`src/rtl/ones_word_packer_if.sv`:
```
`default_nettype none
// ============================================================================
// Module   : ones_word_packer_if
// Brief    : Byte-in / word-out stream bundle for ones_word_packer.
//            The master drives bytes and out_ready; the slave (the packer)
//            drives in_ready and the packed word outputs.
// Revision : 1.0 - initial release
// ============================================================================
interface ones_word_packer_if #(
    parameter int FRAME_W = 16
);
    logic [7:0]         in_data;
    logic               in_valid;
    logic               in_last;
    logic               in_ready;
    logic               out_ready;
    logic [31:0]        data;
    logic               data_valid;
    logic               data_last;
    logic [2:0]         data_bytes;
    logic [FRAME_W-1:0] frame_bytes;

    modport master (
        output in_data, in_valid, in_last, out_ready,
        input  in_ready, data, data_valid, data_last, data_bytes, frame_bytes
    );

    modport slave (
        input  in_data, in_valid, in_last, out_ready,
        output in_ready, data, data_valid, data_last, data_bytes, frame_bytes
    );
endinterface
`default_nettype wire

```
`src/rtl/ones_word_packer.sv`:
```
`default_nettype none
// ============================================================================
// Module   : ones_word_packer
// Brief    : Packs a byte stream into zero-padded 32-bit words, reporting the
//            real byte count per word and the (saturating) byte count per
//            frame on the last word of each frame.
// Revision : 1.0 - initial release
// ============================================================================
module ones_word_packer #(
    parameter int BYTE_ORDER = 0,
    parameter int FRAME_W    = 16
) (
    input  wire logic             clk,
    input  wire logic             counter_reset,
    ones_word_packer_if.slave     bus
);
    // FILL: output register empty; HOLD: output register presents a word
    typedef enum logic [0:0] {
        FILL = 1'b0,
        HOLD = 1'b1
    } state_t;

    state_t             state;
    state_t             state_next;
    logic [1:0]         idx;
    logic [23:0]        asm_word;
    logic [FRAME_W-1:0] fcnt;
    logic [FRAME_W-1:0] fcnt_inc;
    logic [31:0]        data_r;
    logic               data_last_r;
    logic [2:0]         data_bytes_r;
    logic [FRAME_W-1:0] frame_bytes_r;
    logic               in_ready;
    logic               accept;
    logic               complete;
    logic               drain;
    logic [31:0]        le_word;
    logic [31:0]        packed_word;

    assign in_ready = !counter_reset && ((state == FILL) || bus.out_ready);
    assign accept   = bus.in_valid && in_ready;
    assign complete = accept && ((idx == 2'd3) || bus.in_last);
    assign drain    = (state == HOLD) && bus.out_ready;
    assign fcnt_inc = (&fcnt) ? fcnt : fcnt + 1'b1;

    assign bus.in_ready    = in_ready;
    assign bus.data        = data_r;
    assign bus.data_valid  = (state == HOLD);
    assign bus.data_last   = data_last_r;
    assign bus.data_bytes  = data_bytes_r;
    assign bus.frame_bytes = frame_bytes_r;

    // Assembled word in little-endian lane order with the incoming byte
    // dropped into lane idx; lanes above idx are still zero from the clear.
    always_comb begin
        le_word = {8'h00, asm_word};
        le_word[{idx, 3'b000} +: 8] = bus.in_data;
    end

    // Final lane mapping applied only when the word is loaded for output
    generate
        if (BYTE_ORDER == 0) begin : g_le
            assign packed_word = le_word;
        end else begin : g_be
            assign packed_word = {le_word[7:0], le_word[15:8],
                                  le_word[23:16], le_word[31:24]};
        end
    endgenerate

    // Output-full flag register
    always_ff @(posedge clk) begin
        if (counter_reset) begin
            state <= FILL;
        end else begin
            state <= state_next;
        end
    end

    // A completing byte always (re)loads, so load takes priority over drain
    always_comb begin
        state_next = state;
        if (complete) begin
            state_next = HOLD;
        end else if (drain) begin
            state_next = FILL;
        end
    end

    // Lane assembly, frame counting and output word register
    always_ff @(posedge clk) begin
        if (counter_reset) begin
            idx           <= 2'd0;
            asm_word      <= 24'd0;
            fcnt          <= '0;
            data_r        <= 32'd0;
            data_last_r   <= 1'b0;
            data_bytes_r  <= 3'd0;
            frame_bytes_r <= '0;
        end else if (accept) begin
            fcnt <= bus.in_last ? '0 : fcnt_inc;
            if (complete) begin
                data_r        <= packed_word;
                data_bytes_r  <= {1'b0, idx} + 3'd1;
                data_last_r   <= bus.in_last;
                frame_bytes_r <= bus.in_last ? fcnt_inc : '0;
                idx           <= 2'd0;
                asm_word      <= 24'd0;
            end else begin
                asm_word <= le_word[23:0];
                idx      <= idx + 2'd1;
            end
        end
    end
endmodule
`default_nettype wire

```
`src/flat_wrapper.sv`:
```
// flat-port wrapper written by rule: the top's interface ports become plain ports
module ones_word_packer_flat 
#(
    parameter int BYTE_ORDER = 0,
    parameter int FRAME_W    = 16
)
  (clk, counter_reset, bus_in_data, bus_in_valid, bus_in_last, bus_out_ready, bus_in_ready, bus_data, bus_data_valid, bus_data_last, bus_data_bytes, bus_frame_bytes);
  ones_word_packer_if #(.FRAME_W(FRAME_W)) bus_i ();
  input  wire logic clk;
  input  wire logic counter_reset;
  input wire logic [$bits(bus_i.in_data)-1:0] bus_in_data;
  input wire logic [$bits(bus_i.in_valid)-1:0] bus_in_valid;
  input wire logic [$bits(bus_i.in_last)-1:0] bus_in_last;
  input wire logic [$bits(bus_i.out_ready)-1:0] bus_out_ready;
  output wire logic [$bits(bus_i.in_ready)-1:0] bus_in_ready;
  output wire logic [$bits(bus_i.data)-1:0] bus_data;
  output wire logic [$bits(bus_i.data_valid)-1:0] bus_data_valid;
  output wire logic [$bits(bus_i.data_last)-1:0] bus_data_last;
  output wire logic [$bits(bus_i.data_bytes)-1:0] bus_data_bytes;
  output wire logic [$bits(bus_i.frame_bytes)-1:0] bus_frame_bytes;
  assign bus_i.in_data = bus_in_data;
  assign bus_i.in_valid = bus_in_valid;
  assign bus_i.in_last = bus_in_last;
  assign bus_i.out_ready = bus_out_ready;
  assign bus_in_ready = bus_i.in_ready;
  assign bus_data = bus_i.data;
  assign bus_data_valid = bus_i.data_valid;
  assign bus_data_last = bus_i.data_last;
  assign bus_data_bytes = bus_i.data_bytes;
  assign bus_frame_bytes = bus_i.frame_bytes;
  ones_word_packer #(.BYTE_ORDER(BYTE_ORDER), .FRAME_W(FRAME_W)) u_core (.clk(clk), .counter_reset(counter_reset), .bus(bus_i));
endmodule
```
`config.mk`:
```
export PLATFORM = asap7
export DESIGN_NAME = ones_word_packer_flat
export DESIGN_NICKNAME = d
export VERILOG_FILES = /design/src/rtl/ones_word_packer_if.sv /design/src/rtl/ones_word_packer.sv /design/src/flat_wrapper.sv
export SDC_FILE = /design/constraint.sdc
export NUM_CORES = 1
export LEC_CHECK = 0
export BUFFER_PORTS_ARGS = -buffer_cell BUFx2_ASAP7_75t_R
export CORE_AREA = 2 2 16.5 11
export CORNER = WC
export CTS_CLUSTER_DIAMETER = 40
export DETAILED_ROUTE_END_ITERATION = 12
export DIE_AREA = 0 0 18.5 13
export PLACE_DENSITY_LB_ADDON = 0.25
export SLEW_MARGIN = 20
export SYNTH_ARGS = -nofsm -noshare
export SYNTH_HDL_FRONTEND = slang
export SYNTH_SLANG_ARGS = --single-unit
```
`constraint.sdc`:
```
# times in ps, capacitances in fF
create_clock -name clk -period 600 [get_ports clk]
set_clock_uncertainty 20 [all_clocks]
set_input_delay 0 -clock clk [delete_from_list [all_inputs] [get_ports clk]]
set_output_delay 0 -clock clk [all_outputs]
set_load 1 [all_outputs]
```
======== Yosys cells after proc, flatten, opt, wreduce, memory -nomap -nowiden ========
Cells that the tools add are included.
word-level totals
  bits in registers ....................... 95
  latch bits .............................. 0
  RAM bits ................................ 0
  ROM bits ................................ 0
  bits of input ports ..................... 13
  output and inout bits ................... 54
  word-level logic and storage cells ...... 34
  memories ................................ 0
operators by class
  add/sub/neg operators ................... 4
  $mul .................................... 0
  divide/modulo/power cells ............... 0
  magnitude comparators ................... 0
  eq/ne operators ......................... 1
  shift operators ......................... 2
  mux-type cells .......................... 8
  bitwise logic cells ..................... 1
  reduce and logical (&&, ||, !) cells .... 10
operator list
  cell                    number
  $mux 16                 3
  $bwmux 32               1
  $shift 8x7->32 const A  1
  $shiftx 8x7->32         1
  $mux 24                 1
  $add 16x1->16 const B   1
  $reduce_and 16->1       1
  $neg 5->7               1
  $logic_and 1x1->1       4
  $add 2x1->3 const B     1
  $add 2x1->2 const B     1
  $eq 2x2->1 const B      1
  $logic_or 1x1->1        2
  $mux 1                  2
  $mux 2                  1
  $reduce_and 2->1        1
  $reduce_bool 2->1       1
  $logic_not 1->1         1
  $not 1->1               1

======== Logic depth before layout (Yosys ltp) ========
Gate-level depths: netlist of run 1.
  depth in word-level cells ............... 6
  gate-level depth with buffers ........... 9
  gate-level depth less buffers ........... 5

======== Worst setup path after synthesis of run 1 ========
OpenSTA, ideal clock, no wires.
  path kind ............................... register -> register
  from .................................... register u_core.fcnt[0]
  to ...................................... register u_core.fcnt[14]
  library setup time ...................... 7.9 ps
  arrival time ............................ 432.8 ps
  required time ........................... 572.1 ps
  setup slack ............................. 139.2 ps
  cell stages (with the launch flop) ...... 9
  path buffers ............................ 4
  period minus slack after synthesis ...... 460.8 ps
  cells stage by stage .................... DFFHQNx1 BUFx6f OR4x1 BUFx6f OR3x1 BUFx6f OR5x1 OA211x2 BUFx6f
on the way
  word-level cells in the longest chain between the ends .. 3
  elaborated cells on any way between the ends .. 4
  those cells by class .................... add/sub (1); mux (2); reduce/logical (1)
RTL lines
  element                                             line                     text
  start: declaration                                  ones_word_packer.sv:27   logic [FRAME_W-1:0] fcnt;
  start signal: assignment                            ones_word_packer.sv:100  fcnt <= bus.in_last ? '0 : fcnt_inc;
  $add 16x1->16 or $reduce_and 16->1 (tied branches)  ones_word_packer.sv:44   assign fcnt_inc = (&fcnt) ? fcnt : fcnt + 1'b1;
  $mux 16 *                                           ones_word_packer.sv:44
  $mux 16 *                                           ones_word_packer.sv:100
Mark *: on every way between the ends. The rest lies on a longest branch, timed or not.
A chain may end at the register's enable or synchronous reset.

======== Worst setup path after layout of run 1 ========
  from .................................... register u_core.fcnt[0]
  to ...................................... register u_core.fcnt[8]
Same word-level chain as after synthesis.

==> impl_metrics.csv, run 1 <==
group,metric,value,unit
sta,period_needed,532,ps
synth,syn_area,67.8,um2
place,port_buffers,66,
sta,setup_tns,0,ps
power,power,0.000313,W
critical_path,worstPathMaxFanout,13,
floorplan,die_height,13,um
floorplan,die_area,241,um2
grt,grt_pass1_wl,2270,um
clock_tree,ctsResizeCount,0,
drt,num_vias,4830,
min_path,min_from,"counter_reset",
synth,ys_types,31,
synth,synth_area_leaders,"DFFHQNx1 41%, AO32x1 6.7%, AOI211x1 6.2%",
drt,drt-pass1-iter-count,4,
sta,setup_viol,0,
critical_path,required,650,ps
critical_path,crit_path_top_delay_cell,"DFFHQNx1",
critical_path,r2r-end,"u_core.fcnt[8]",
critical_path,slowest_delay,117,ps
floorplan,coreArea,125,um2
synth,synth_top_area_share,40.9,%
clock_tree,clk_latency,97,ps
critical_path,critPathArrivalTime,581,ps
critical_path,start_kind,"flip-flop",
place,hpwlAfterDp,974,um
critical_path,cp_cell_sequence,"OR4x1 > OR3x1 > OR2x6 > AO21x1 > BUFx2 > AOI221x1",
run,maxCapViolCount,0,
sta,setup_ws,68.5,ps
clock_tree,clk_pin_slew_worst_paths,42,ps
clock_tree,postCtsHoldBufs,35,
layout,syn_to_final_growth,11.8,%
clock_tree,tritoncts,"built",
sta,finalCritPeriodShare,88.6,%
layout,nNetsFinal,598,
synth,synth_warnings,1,
sta,drv_slew,0,
power,peakVddDrop,0.00173,V
sta,worst_pin_slew,227,ps
critical_path,reg2reg_from,"u_core.fcnt[0]",
sta,hold_viol_final,0,
floorplan,die_w,18.5,um
critical_path,critical_path.top_delay_family,"simple AND/OR/NAND/NOR gates",
synth,syn-mean-instance-area,0.130,um2
place,gp_congestion,0.564,
min_path,hold-path-endpoint,"u_core.bus.data[21]",
power,leakage,1010,nW
sta,grt_setup_unrepaired,"false",
drt,wirelength,1430,um
synth,synth-seq-cells,95,
outcome,status,"finished clean",
grt,grt_pass1_vias,4301,
drt,drc,0,
layout,antennaDiodeCount,0,
critical_path,r2r_slack,68,ps
clock_tree,clockBufferDepth,2,
min_path,min_path_cells,6,
drt,dr_wl_m3,592,um
sta,max_freq,1.88,GHz
layout,drive_above_1_share,39.8,%
floorplan,rows,32,
place,pre_cts_slack,90.4,ps
critical_path,critical_path.endpoint_type,"flip-flop",
synth,synth_seq_area_share,40.9,%
grt,grt_usage,7.22,%
floorplan,initial_core_util,54.4,%
critical_path,critical_path_class,"reg2reg",
synth,syn_inst,522,
synth,syn-num-nets,535,
min_path,min_path_type,"in2reg",
power,p_per_area,4130,nW/um2
drt,wl_m2,603,um
grt,grt_overflow,0,
drt,drtIter0Drc,133,
sta,hold_ws,6.69,ps
critical_path,reg2reg_depth,6,
critical_path,critPathBufInv,1,
clock_tree,cts_setup_buffers,0,
synth,synth_largest_area_cell,"DFFHQNx1",
grt,grt_max_degree,40,
drt,wire_per_inst,2.19,um
sta,relSlewSlack,29.0,%
clock_tree,root_buffer,"BUFx4",
clock_tree,cts.sinks,95,
drt,viasPerCell,7.39,
clock_tree,cts.htree.levels,3,
drt,ant_nets,0,
floorplan,ios,67,
clock_tree,cts_buffers,9,
drt,wl_m4,209,um
==> worst register-to-register path, stage by stage, from the launching register on <==
cell,delay [ps]
DFFHQNx1,117
OR4x1,111
OR3x1,100
OR2x6,71
AO21x1,37
BUFx2,29
AOI221x1,22
==> power breakdown <==
group	switching (W)	total [W]	internal (W)
clock	0.0000527	0.000126	0.0000729
combinational	0.0000184	0.0000327	0.0000136
sequential	0.00000251	0.000155	0.000152
==> cell type report <==
class                           instances  area, um2
Fill cell                             614       48.7
Timing Repair Buffer                  111       8.14
Clock inverter                          2      0.394
Tap cell                               64       1.87
Clock buffer                           14       2.64
Sequential cell                        95       27.7
Inverter                               86       3.76
Multi-Input combinational cell        282       31.3
==> sequential cells by signal, indices dropped and copies added (netlist names) <==
register	count
u_core.bus.data_last	1
u_core.fcnt	16
u_core.bus.data_bytes	3
u_core.bus.frame_bytes	16
u_core.bus.data	32
u_core.idx	2
u_core.asm_word	24
u_core.bus.data_valid	1
==> cell families (layout without fill, tap and decap cells) <==
group           after synthesis  count (layout)  share of synthesized area [%]
xor+xnor                     10              10                           2.37
simple gates                128             128                           17.3
flops                        95              95                           40.9
compound gates              144             144                           26.6
buf+inv                     145             213                           12.9
==> synth_stat cells (all sizes together) <==
library cell and number:
OAI22 10, AND4 3, OR5 1, AND3 1, OA211 27, XOR2 2
NAND2 31, OR3 16, NOR2 9, XNOR2 8, AOI211 24, OR4 10
NOR3 2, OAI21 7, DFFHQN 95, INV 86, AOI221 1, AOI21 10
OR2 10, AO33 1, OA21 9, AO32 39, AND2 45, AO21 16
BUF 59
==> cells in the final DEF (no fill, tap or decap), types with 3 or more instances in the layout <==
cell type and count:
AOI21x1 10, BUFx24 3, BUFx4 9, OR3x1 16
AO32x1 39, AO21x1 16, OA21x2 9, DFFHQNx1 95
AOI211x1 24, AND2x2 45, OAI22x1 10, OR4x1 4
BUFx3 3, NAND2x1 31, INVx1 86, BUFx2 108
XNOR2x2 8, AND4x1 3, OAI21x1 7, OR4x2 6
OR2x2 9, NOR2x1 9, OA211x2 27
==> per-layer routing <==
metal / up-vias / global-route usage [%] / share of wire [%]
M7: - / 0 / 0
M6: 0 / 0 / 0
M5: 0 / 1.31 / 2.0
M4: 41 / 3.63 / 15
M3: 327 / 12.0 / 41
M2: 2576 / 18.3 / 42
M1: 1886 / - / -
==> worst max path at each step <==
stage                        start         endpoint  cells past startpoint
floorplan           u_core.fcnt[0]  u_core.fcnt[14]                      8
global placement    u_core.fcnt[0]  u_core.fcnt[13]                      5
detailed placement  u_core.fcnt[0]  u_core.fcnt[13]                      5
CTS                 u_core.fcnt[0]   u_core.fcnt[8]                      6
global route        u_core.fcnt[0]   u_core.fcnt[8]                      6
finish              u_core.fcnt[0]   u_core.fcnt[8]                      6
==> stage by stage <==
step,instance area (um2),util [%],std cells
2_1_floorplan,67.8,-,522
3_3_place_gp,70.3,56.4,603
3_5_place_dp,70.3,56.4,603
4_1_cts,75.8,60.9,654
5_1_grt,75.8,60.9,654
6_report,75.8,60.9,654
No activity file was read; power rests on OpenSTA's default activity.
==> inputs of run 2 (changes only) <==
REMOVE_ABC_BUFFERS = 1   (was unset)
==> run 2 against run 1 <==
Against the previous run: core utilization is 0.59 points lower; worst setup slack worse by 8.1 ps; critical path depth stayed put; clock-buffer cell count stayed put; critical path type unchanged.
==> impl_metrics.csv, run 2 (same netlist as run 1, synthesis figures left out) <==
group,metric,value,unit
outcome,status,"finished clean",
floorplan,die_area,241,um2
sta,max_freq,1.85,GHz
power,leakage,998,nW
grt,grt_max_degree,40,
place,post-place-cells,603,
critical_path,start_kind,"flip-flop",
floorplan,die_height,13,um
critical_path,critPathArrivalTime,596,ps
place,pre_cts_slack,83.4,ps
power,peakVddDrop,0.00154,V
sta,hold_viol_final,0,
drt,drc,0,
grt,grt_pass1_vias,4311,
critical_path,r2r-end,"u_core.bus.frame_bytes[15]",
power,power,0.000288,W
place,hpwlAfterDp,943,um
layout,largest_reg_flops,32,
grt,grt_pass1_wl,2200,um
run,maxCapViolCount,0,
layout,antennaDiodeCount,0,
critical_path,r2r_slack,60,ps
min_path,min_from,"bus_in_data[1]",
min_path,min_path_cells,5,
grt,grt_usage,7.04,%
sta,relSlewSlack,25.1,%
layout,layout_commonest_cell,"BUFx2",
critical_path,required,657,ps
sta,setup_viol,0,
sta,drv_slew,0,
floorplan,ios,67,
sta,grt_setup_unrepaired,"false",
drt,drt-pass1-iter-count,4,
clock_tree,cts_buffers,9,
layout,syn_to_final_growth,10.8,%
min_path,min_path_type,"in2reg",
floorplan,rows,32,
place,gp_congestion,0.563,
sta,finalCritPeriodShare,89.9,%
sta,worst_pin_slew,240,ps
floorplan,coreArea,125,um2
critical_path,worstPathMaxFanout,10,
clock_tree,clockBufferDepth,2,
drt,wirelength,1380,um
drt,num_vias,4820,
drt,ant_nets,0,
clock_tree,root_buffer,"BUFx4",
grt,grt_overflow,0,
critical_path,critical_path_class,"reg2reg",
clock_tree,clk_latency,96,ps
place,port_buffers,66,
drt,viasPerCell,7.36,
clock_tree,cts.htree.levels,3,
layout,instances_no_fill,655,
power,p_per_area,3840,nW/um2
drt,wire_per_inst,2.11,um
layout,nNetsFinal,599,
sta,hold_ws,10.5,ps
clock_tree,tritoncts,"built",
critical_path,reg2reg_depth,6,
layout,drive_above_1_share,39.9,%
clock_tree,clk_pin_slew_worst_paths,43,ps
drt,drtIter0Drc,87,
sta,period_needed,540,ps
sta,setup_ws,60.4,ps
floorplan,die_w,18.5,um
floorplan,initial_core_util,54.4,%
critical_path,critical_path.endpoint_type,"flip-flop",
layout,layout_common_cells,"107 x BUFx2, 95 x DFFHQNx1, 86 x INVx1",
clock_tree,cts.sinks,95,
clock_tree,cts_setup_buffers,0,
min_path,hold-path-endpoint,"u_core.asm_word[9]",
critical_path,reg2reg_from,"u_core.fcnt[0]",
[run 2: changes by cell type in the layout (fill, tap and decap cells not counted), sizes merged]
cell | previous run | this run
INV | 87 | 88
BUF | 125 | 126
CKINVDC | 1 | 0
[run 2: metrics by stage]
stage / utilization (%) / setup TNS [ps] / instance area [um2]
final: 60.3 / 0 / 75.1
after global routing: 60.3 / 0 / 75.1
after CTS: 60.3 / 0 / 75.1
after detailed placement: 56.4 / 0 / 70.3
after global placement: 56.4 / 0 / 70.3
after floorplan: - / -351 / 62.8
[run 2: timing repair]
item                                   4_1_cts  5_1_grt
hold buffers                                36        0
resized for setup                            0        0
endpoints found under the hold margin       76        0
[run 2: area by class of cell]
| cell class | count | area (um2) |
|---|---|---|
| clock buffer | 14 | 2.00 |
| clock inverter | 2 | 0.175 |
| fill | 670 | 49.5 |
| inverter | 86 | 3.76 |
| multi-input combinational | 282 | 31.3 |
| sequential | 95 | 27.7 |
| tap | 64 | 1.87 |
| timing repair buffer | 112 | 8.27 |
[run 2: worst max-delay path by stage]
stage                        start                         end  slack [ps]  cells past startpoint
CTS                 u_core.fcnt[0]  u_core.bus.frame_bytes[15]          66                      6
global placement    u_core.fcnt[0]             u_core.fcnt[13]          87                      5
detailed placement  u_core.fcnt[0]             u_core.fcnt[13]          83                      5
finish              u_core.fcnt[0]  u_core.bus.frame_bytes[15]          60                      6
global route        u_core.fcnt[0]  u_core.bus.frame_bytes[15]          48                      6
floorplan            u_core.idx[0]         u_core.bus.data[24]         -53                      5
[run 2: critical path, stage by stage (launching register included)]
cell and delay, ps:
DFFHQNx1 116, OR4x1 114, OR3x1 99, OR4x2 85
AO21x1 38, AOI21x1 18, BUFx2 27
[run 2: report_power, final]
| part | switching [W] | leakage [nW] | total, W | internal, W |
|---|---|---|---|---|
| combinational | 0.0000184 | 714 | 0.0000328 | 0.0000137 |
| sequential | 0.00000252 | 244 | 0.000155 | 0.000152 |
| clock | 0.0000496 | 39.8 | 0.000101 | 0.0000513 |
| total | 0.0000705 | 998 | 0.000288 | 0.000217 |
[run 2: routing by layer]
metal | global-route usage [%] | wire length, um
M2 | 16.9 | 580
M3 | 12.9 | 610
M4 | 2.67 | 152
M5 | 1.81 | 40
M6 | 0 | 0
M7 | 0 | 0
==> inputs of run 3 (changes only) <==
CORE_AREA = 1 1 15.5 10   (was 2 2 16.5 11)
CTS_CLUSTER_SIZE = 24   (was unset)
DIE_AREA = 0 0 16.5 11   (was 0 0 18.5 13)
==> run 3 against run 2 <==
Against the previous run: worst hold slack worse by 0.22 ps; clock power is 9% lower; maximum frequency is 0.27% lower; global-route usage is 2.2 points higher; total power is 3.1% lower; largest cell class unchanged; critical endpoint unchanged; die area is 25% lower; highest routed layer unchanged.
==> impl_metrics.csv, run 3 (same netlist as run 1, synthesis figures left out) <==
group,metric,value,unit
place,hpwlAfterDp,872,um
power,peakVddDrop,0.00109,V
run,maxCapViolCount,0,
layout,drive_above_1_share,39.9,%
layout,largest_reg_flops,32,
clock_tree,clk_pin_slew_worst_paths,43,ps
drt,viasPerCell,7.38,
outcome,status,"finished clean",
min_path,min_from,"bus_in_data[7]",
sta,relSlewSlack,28.3,%
layout,layout_common_cells,"109 x BUFx2, 95 x DFFHQNx1, 86 x INVx1",
clock_tree,cts_setup_buffers,0,
place,port_buffers,66,
critical_path,worstPathMaxFanout,10,
sta,setup_tns,0,ps
sta,max_freq,1.85,GHz
sta,grt_setup_unrepaired,"false",
place,place_area,70.5,um2
sta,worst_pin_slew,229,ps
critical_path,critPathArrivalTime,604,ps
clock_tree,clockBufferDepth,2,
layout,instances_no_fill,657,
layout,antennaDiodeCount,0,
floorplan,initial_core_util,52.6,%
power,p_per_area,3730,nW/um2
critical_path,required,663,ps
grt,grt_pass1_wl,2180,um
clock_tree,clk_latency,96,ps
grt,grt_max_degree,32,
floorplan,ios,67,
sta,finalCritPeriodShare,90.2,%
drt,drtIter0Drc,162,
critical_path,critical_path_class,"reg2reg",
place,post-place-cells,606,
clock_tree,cts.sinks,95,
sta,setup_viol,0,
grt,grt_pass1_vias,4536,
drt,ant_nets,0,
drt,drt-pass1-iter-count,4,
layout,nNetsFinal,599,
critical_path,r2r_slack,59,ps
place,gp_congestion,0.578,
sta,drv_slew,0,
floorplan,rows,33,
critical_path,worstSetupStartpoint,"u_core.fcnt[0]",
clock_tree,tritoncts,"built",
grt,grt_overflow,0,
critical_path,critical_path.endpoint_type,"flip-flop",
critical_path,reg2reg_depth,6,
critical_path,start_kind,"flip-flop",
layout,stdcell_area,75.0,um2
clock_tree,root_buffer,"BUFx4",
critical_path,r2r-end,"u_core.bus.frame_bytes[15]",
floorplan,die_area,182,um2
drt,wire_per_inst,2.03,um
critical_path,reg2reg_from,"u_core.fcnt[0]",
sta,hold_ws,10.3,ps
floorplan,die_w,16.5,um
power,leakage,993,nW
min_path,min_path_type,"in2reg",
sta,period_needed,541,ps
grt,grt_usage,9.25,%
floorplan,die_height,11,um
sta,hold_viol_final,0,
clock_tree,cts.htree.levels,3,
clock_tree,cts_buffers,9,
layout,fin_util,58.1,%
drt,drc,0,
drt,num_vias,4849,
layout,syn_to_final_growth,10.6,%
floorplan,coreArea,129,um2
critical_path,crit_path_end,"u_core.bus.frame_bytes[15]",
layout,layout_commonest_cell,"BUFx2",
drt,wirelength,1330,um
-- run 3: worst min path at each step --
stage / to / depth (start not counted)
2_1_floorplan: u_core.bus.frame_bytes[10] / 1
3_3_place_gp: u_core.bus.data[31] / 2
3_5_place_dp: u_core.bus.data[31] / 2
4_1_cts: u_core.asm_word[23] / 5
5_1_grt: u_core.bus.data[29] / 5
6_report: u_core.asm_word[23] / 5
-- run 3: where the power goes --
part,switching (W),internal [W]
combinational,0.0000183,0.0000137
sequential,0.00000252,0.000152
clock,0.0000496,0.0000423
total,0.0000704,0.000208
-- run 3: worst max-delay path, stage by stage, from the launching register on --
cell and delay (ps):
DFFHQNx1 118, OR4x1 113, OR3x1 97, OR4x2 85, AO21x1 38, AOI21x1 19
BUFx2 34
-- run 3: cell type report --
class                   instances  area (um2)
well taps                      66        1.92
fillers                       708        54.0
flip-flops and latches         95        27.7
inverters                      86        3.76
clock inverters                 3       0.262
multi-input cells             282        31.3
repair buffers                112        8.31
clock buffers                  13        1.66
-- run 3: per-layer routing --
layer | routed length (um) | vias to the layer above | track usage, % | part of all wire, %
M7 | 0 | - | 0 | 0
M6 | 0 | 0 | 0 | 0
M5 | 39 | 0 | 2.37 | 2.9
M4 | 156 | 59 | 3.32 | 12
M3 | 585 | 305 | 16.3 | 44
M2 | 552 | 2597 | 23.6 | 41
M1 | - | 1888 | - | -
-- run 3: through the flow --
step	power, W	setup slack (ps)
floorplan	0.000180	-53.3
global placement	0.000191	99.1
detailed placement	0.000191	90.2
CTS	0.000280	67.5
global route	0.000286	50.5
finish	0.000279	59.0
-- run 3: what timing repair did --
| item | 4_1_cts | 5_1_grt |
|---|---|---|
| resized for setup | 0 | 0 |
| hold buffers | 35 | 0 |
| hold endpoints to repair | 65 | 0 |
